### src/rtl/cam_frame_writer.sv
// cam_frame_writer: packs OV7670 RGB444 byte pairs into pixels and writes them to the frame buffer (CAM_TEST_PATTERN_EN: colour bars)
module cam_frame_writer #(
    parameter int AW    = 15,
    parameter int DW    = 12,
    parameter int IMG_W = 160,
    parameter int IMG_H = 120
) (
    input  logic          clk,
    input  logic          rst,
    input  logic          cam_pclk,
    input  logic          cam_vsync,
    input  logic          cam_href,
    input  logic [7:0]    cam_px_data,
    output logic [AW-1:0] addr_in,
    output logic [DW-1:0] data_in,
    output logic          regwrite,
    output logic          frame_done,
    output logic [6:0]    line_count
);
    localparam logic [AW-1:0] LAST  = AW'(IMG_W * IMG_H - 1);
    localparam logic [6:0]    LINES = 7'(IMG_H);

    typedef enum logic [1:0] {WAIT_FRAME, BYTE_HI, BYTE_LO} state_t;

    state_t        state_q, state_d;
    logic          pclk_s1_q, pclk_s2_q, pclk_s3_q;
    logic          vs_s1_q, vs_s2_q, vs_last_q;
    logic          hr_s1_q, hr_s2_q, hr_last_q;
    logic [7:0]    px_s1_q, px_s2_q;
    logic [3:0]    hi_q, hi_d;
    logic [AW-1:0] addr_q, addr_d;
    logic [DW-1:0] data_q, data_d, px;
    logic          wr_q, wr_d, done_q, done_d, full_q, full_d;
    logic [6:0]    lines_q, lines_d;
    logic          pclk_rise, vs_fall, vs_rise, hr_fall, take;

    // Camera edges are judged against the level seen at the previous PCLK rise
    assign pclk_rise = pclk_s2_q & ~pclk_s3_q;
    assign vs_fall   = pclk_rise & vs_last_q & ~vs_s2_q;
    assign vs_rise   = pclk_rise & ~vs_last_q & vs_s2_q;
    assign hr_fall   = pclk_rise & hr_last_q & ~hr_s2_q;
    assign take      = pclk_rise & hr_s2_q;

    assign addr_in    = addr_q;
    assign data_in    = data_q;
    assign regwrite   = wr_q;
    assign frame_done = done_q;
    assign line_count = lines_q;

    // Two-flop synchronizers plus the per-PCLK history used for edge detection
    always_ff @(posedge clk) begin
        if (rst) begin
            {pclk_s1_q, pclk_s2_q, pclk_s3_q} <= '0;
            {vs_s1_q, vs_s2_q, vs_last_q}     <= '0;
            {hr_s1_q, hr_s2_q, hr_last_q}     <= '0;
            px_s1_q <= '0;
            px_s2_q <= '0;
        end else begin
            {pclk_s1_q, pclk_s2_q, pclk_s3_q} <= {cam_pclk, pclk_s1_q, pclk_s2_q};
            {vs_s1_q, vs_s2_q} <= {cam_vsync, vs_s1_q};
            {hr_s1_q, hr_s2_q} <= {cam_href, hr_s1_q};
            px_s1_q <= cam_px_data;
            px_s2_q <= px_s1_q;
            vs_last_q <= pclk_rise ? vs_s2_q : vs_last_q;
            hr_last_q <= pclk_rise ? hr_s2_q : hr_last_q;
        end
    end

`ifdef CAM_TEST_PATTERN_EN
    localparam logic [8*12-1:0] BARS = {12'h000, 12'h00F, 12'hF00, 12'hF0F,
                                        12'h0F0, 12'h0FF, 12'hFF0, 12'hFFF};
    localparam logic [AW-1:0]   W_L   = AW'(IMG_W);
    localparam logic [AW-1:0]   BAR_L = AW'(IMG_W / 8);
    logic [AW-1:0] col;
    logic [2:0]    bar;

    // Colour bar chosen by column; camera bytes are ignored
    always_comb begin
        col = addr_q % W_L;
        bar = 3'(col / BAR_L);
        px  = DW'(BARS[bar*12 +: 12]);
    end
`else
    // Latched red nibble joined with the green/blue byte
    always_comb begin
        px = DW'({hi_q, px_s2_q});
    end
`endif

    // Capture FSM, address/line bookkeeping and output strobes
    always_comb begin
        state_d = state_q;
        hi_d    = hi_q;
        addr_d  = addr_q;
        data_d  = data_q;
        wr_d    = 1'b0;
        done_d  = 1'b0;
        full_d  = full_q;
        lines_d = lines_q;
        if (wr_q) begin
            full_d = full_q | (addr_q == LAST);
            addr_d = (addr_q == LAST) ? addr_q : addr_q + AW'(1);
        end
        case (state_q)
            WAIT_FRAME: if (vs_fall) begin
                state_d = BYTE_HI;
                addr_d  = '0;
                lines_d = '0;
                full_d  = 1'b0;
            end
            BYTE_HI: if (take) begin
                hi_d    = px_s2_q[3:0];
                state_d = BYTE_LO;
            end
            BYTE_LO: begin
                if (take || hr_fall)
                    state_d = BYTE_HI;
                if (take && !full_q) begin
                    wr_d   = 1'b1;
                    data_d = px;
                end
            end
            default: state_d = WAIT_FRAME;
        endcase
        if (hr_fall && state_q != WAIT_FRAME)
            lines_d = (lines_q == LINES) ? lines_q : lines_q + 7'd1;
        if (vs_rise && state_q != WAIT_FRAME) begin
            done_d  = 1'b1;
            state_d = WAIT_FRAME;
        end
    end

    // State and output registers
    always_ff @(posedge clk) begin
        if (rst) begin
            state_q <= WAIT_FRAME;
            hi_q    <= '0;
            addr_q  <= '0;
            data_q  <= '0;
            wr_q    <= 1'b0;
            done_q  <= 1'b0;
            full_q  <= 1'b0;
            lines_q <= '0;
        end else begin
            state_q <= state_d;
            hi_q    <= hi_d;
            addr_q  <= addr_d;
            data_q  <= data_d;
            wr_q    <= wr_d;
            done_q  <= done_d;
            full_q  <= full_d;
            lines_q <= lines_d;
        end
    end
endmodule

### config.mk
export PLATFORM = asap7
export DESIGN_NAME = cam_frame_writer
export DESIGN_NICKNAME = d
export VERILOG_FILES = /design/src/rtl/cam_frame_writer.sv
export SDC_FILE = /design/constraint.sdc
export NUM_CORES = 1
export LEC_CHECK = 0
export CAP_MARGIN = 20
export CORE_UTILIZATION = 25
export CORNER = BC
export CTS_CLUSTER_SIZE = 28
export DETAILED_ROUTE_END_ITERATION = 10
export DONT_BUFFER_PORTS = 1
export GPL_TIMING_DRIVEN = 0
export PLACE_DENSITY = 0.41
export SETUP_SLACK_MARGIN = 20.0
export SKIP_LAST_GASP = 1
export SYNTH_ARGS = -nofsm -noshare
export SYNTH_HDL_FRONTEND = slang
export SYNTH_SLANG_ARGS = --single-unit
### constraint.sdc
# times in ps, capacitances in fF
create_clock -name clk -period 250 [get_ports clk]
set_clock_uncertainty 15 [all_clocks]
set_input_delay 62.5 -clock clk [delete_from_list [all_inputs] [get_ports clk]]
set_output_delay 62.5 -clock clk [all_outputs]
set_load 5 [all_outputs]
==> impl_metrics.ini <==
[clock_network]
cts.path.max_buffers = 2
clock_latency_ps = 47
tritoncts = built
clock_sink_count = 68
cts.clk_slew.worst_paths_ps = 18
htree_levels = 3
cts_root_buf = BUFx4
cts_buffers = 9

[synthesis]
ys_seq_area_frac = 0.5065
synth-xor-area-share = 0.01229
ys_types = 27
ys_ff_latch = 68
synth_comb_area_leader = simple AND/OR/NAND/NOR gates
avgSynthCellArea_sq_um = 0.1323
yosys.area_share.simple = 0.2678
synth_nets = 309
syn_inst = 296
synth_compound_area_frac = 0.1259
synth_adder_area_share = 0
netlist_area_sq_um = 39.15
yosys_warnings = 1

[critical_path]
cp_max_fo = 8
r2r_cells = 7
cpPeakStageDelay_ps = 39
cp-end-kind = flip-flop
cp.required_ps = 273
path_common_cell = OR3x2
cp_data_arrival_time_ps = 249
start_kind = flip-flop
crit_chain = BUFx6f, OR5x1, OR3x2, OR3x2, OR2x6, OAI21x1, AND3x2
critical_path_class = reg2reg
cp_slowest_cell = DFFHQNx1

[die]
die_h_um = 14.51
dieArea_sq_um = 210.6
initial_utilization = 0.2527
coreArea_sq_um = 154.9
rows = 46
ios = 49
die_w_um = 14.51

[power]
p_comb_frac = 0.030
p_per_area_nw_per_um2 = 18050
p_clk_frac = 0.461
swShare = 0.2161
leakage_nw = 29.17
total_power_mw = 0.8208
vdd_drop_max_mv = 2.849
seq_power_share = 0.509
p_int_mw = 0.6433
p_sw_mw = 0.1774

[routing]
wl_per_cell_um = 1.615
route.detailed.drc = 0
viasPerCell = 5.537
ant_nets = 0
dr.pass1.iters = 3
vias = 2331
drt_wl_total_um = 680
drt_iter0_markers = 51

[cells_and_area]
diodes = 0
post-route-util = 0.2934
stdcell_count = 421
finalNetCount = 337
areaGrowthSynthToFinish_pct = 16.13
final_layout_size_suffix_gt1_frac = 0.3313
final_cell_area_sq_um = 45.46

[timing]
timing.hold.ws_ps = 10.83
rsz0062_at_grt = yes
worst_slew_pin_slew_ps = 54.80
finalSetupTns_ps = 0
fin_crit_sh = 0.9009
setup_viol = 0
finalMaxSlewViolations = 0
max_slew_margin = 0.8288
hold_viol_final = 0
max_freq_ghz = 4.440
setup_slack_ps = 24.78
fin_crit_ps = 225.2

[global_route]
grt_pass1_wl_um = 1079
grtUsageTotal = 0.04142
overflow = 0
grt_pass1_vias = 2265
grt_max_degree = 13

[place]
port_buffers = 0
dpl_worst_slack_ps = 9.572
place_area_sq_um = 41.83
hpwl_um = 500.5
dp.cells = 388
place_congestion = 0.5221

[worst_hold_path]
worstHoldPathType = in2reg
hold_depth = 2

[outcome]
status = complete, no violations

[job]
drv_cap = 0
[timing repair]
action,4_1_cts,5_1_grt
hold endpoints to repair,11,0
gates resized for setup,2,0
cloned,0,0
pin swaps,1,1
setup buffers,2,4
setup endpoints to repair,2,2
hold buffers,11,0
[power groups by stage]
stage / Combinational [mW] / Sequential [mW] / Clock, mW
after floorplan: 0.0183 / 0.432 / 0
after global placement: 0.0209 / 0.433 / 0
after detailed placement: 0.0210 / 0.433 / 0
after CTS: 0.0249 / 0.418 / 0.388
after global routing: 0.0264 / 0.417 / 0.401
final: 0.0246 / 0.418 / 0.379
[final timing paths]
check                      start  slack [ps]           to
setup / recovery      addr_in[0]          25  addr_in[14]
hold / removal    cam_px_data[1]          11   px_s1_q[1]
hold reg to reg       px_s1_q[0]          17   px_s2_q[0]
setup reg to reg      addr_in[0]          25  addr_in[14]
[logic make-up after synthesis]
logic type / count (synthesis)
xor gates and xnor gates: 3
AOI/OAI and AO/OA: 43
and+or+nand+nor: 115
DFF: 68
buffers and inverters: 67
[registers in the layout, indices dropped and copies added (netlist names), 2 cells and up]
name,flops
line_count,7
px_s1_q,8
addr_in,15
data_in,12
px_s2_q,8
state_q,2
hi_q,4
[per-layer routing]
layer	track usage	vias up	wire length [um]
M4	0.01622	45	41
M5	0.01987	0	38
M3	0.07297	90	294
M2	0.09521	1191	305
M1	-	1005	-
M6	0	0	0
M7	0	-	0
[cell type report]
type	count	area, sq um
Fill cell	723	109.5
Sequential cell	68	19.86
Multi-Input combinational cell	161	15.89
Tap cell	92	2.683
Inverter	53	2.318
Clock buffer	13	2.027
Timing Repair Buffer	17	1.327
Buffer	14	1.108
Clock inverter	3	0.2479
[cells in the final DEF, fill, tap and decap left out]
| cell | instances |
|---|---|
| AOI21x1 | 4 |
| AND3x1 | 11 |
| OA211x2 | 22 |
| OR3x1 | 16 |
| BUFx24 | 2 |
| BUFx2 | 23 |
| XNOR2x2 | 3 |
| BUFx6f | 1 |
| AOI211x1 | 2 |
| NOR2x1 | 20 |
| INVx1 | 53 |
| AND2x2 | 20 |
| AND5x1 | 2 |
| AO21x1 | 5 |
| OR2x6 | 1 |
| BUFx4 | 9 |
| OAI21x1 | 5 |
| DFFHQNx1 | 66 |
| AND4x1 | 4 |
| OA21x2 | 4 |
| OR3x2 | 2 |
| BUFx4f | 2 |
| OR4x1 | 2 |
| AO32x1 | 1 |
| INVx3 | 2 |
| OR2x2 | 5 |
| OR3x4 | 2 |
| AND3x2 | 1 |
| INVx5 | 1 |
| OR5x1 | 2 |
| DFFHQNx2 | 2 |
| NAND2x1 | 27 |
| BUFx3 | 7 |
[critical path, delay by kind of cell (launching register included)]
family / cells / cell delay, ps
buffers and inverters: 1 / 17
AO/OA/AOI/OAI: 1 / 9
flip-flops: 1 / 39
AND/OR/NAND/NOR: 5 / 135
[synth_stat cells (all sizes together)]
cell / number / area share
OR3: 20 / 0.048
XNOR2: 3 / 0.012
OR5: 2 / 0.0060
AOI211: 2 / 0.0089
OA211: 22 / 0.066
AO21: 5 / 0.011
NOR2: 20 / 0.045
OA21: 4 / 0.010
AND3: 12 / 0.027
DFFHQN: 68 / 0.51
AND4: 4 / 0.010
AO32: 1 / 0.0030
OR2: 6 / 0.016
INV: 53 / 0.059
BUF: 14 / 0.028
AND2: 20 / 0.045
NAND2: 27 / 0.060
OR4: 2 / 0.0052
AOI21: 4 / 0.012
AND5: 2 / 0.0060
OAI21: 5 / 0.015
No activity file was read; power rests on OpenSTA's default activity.
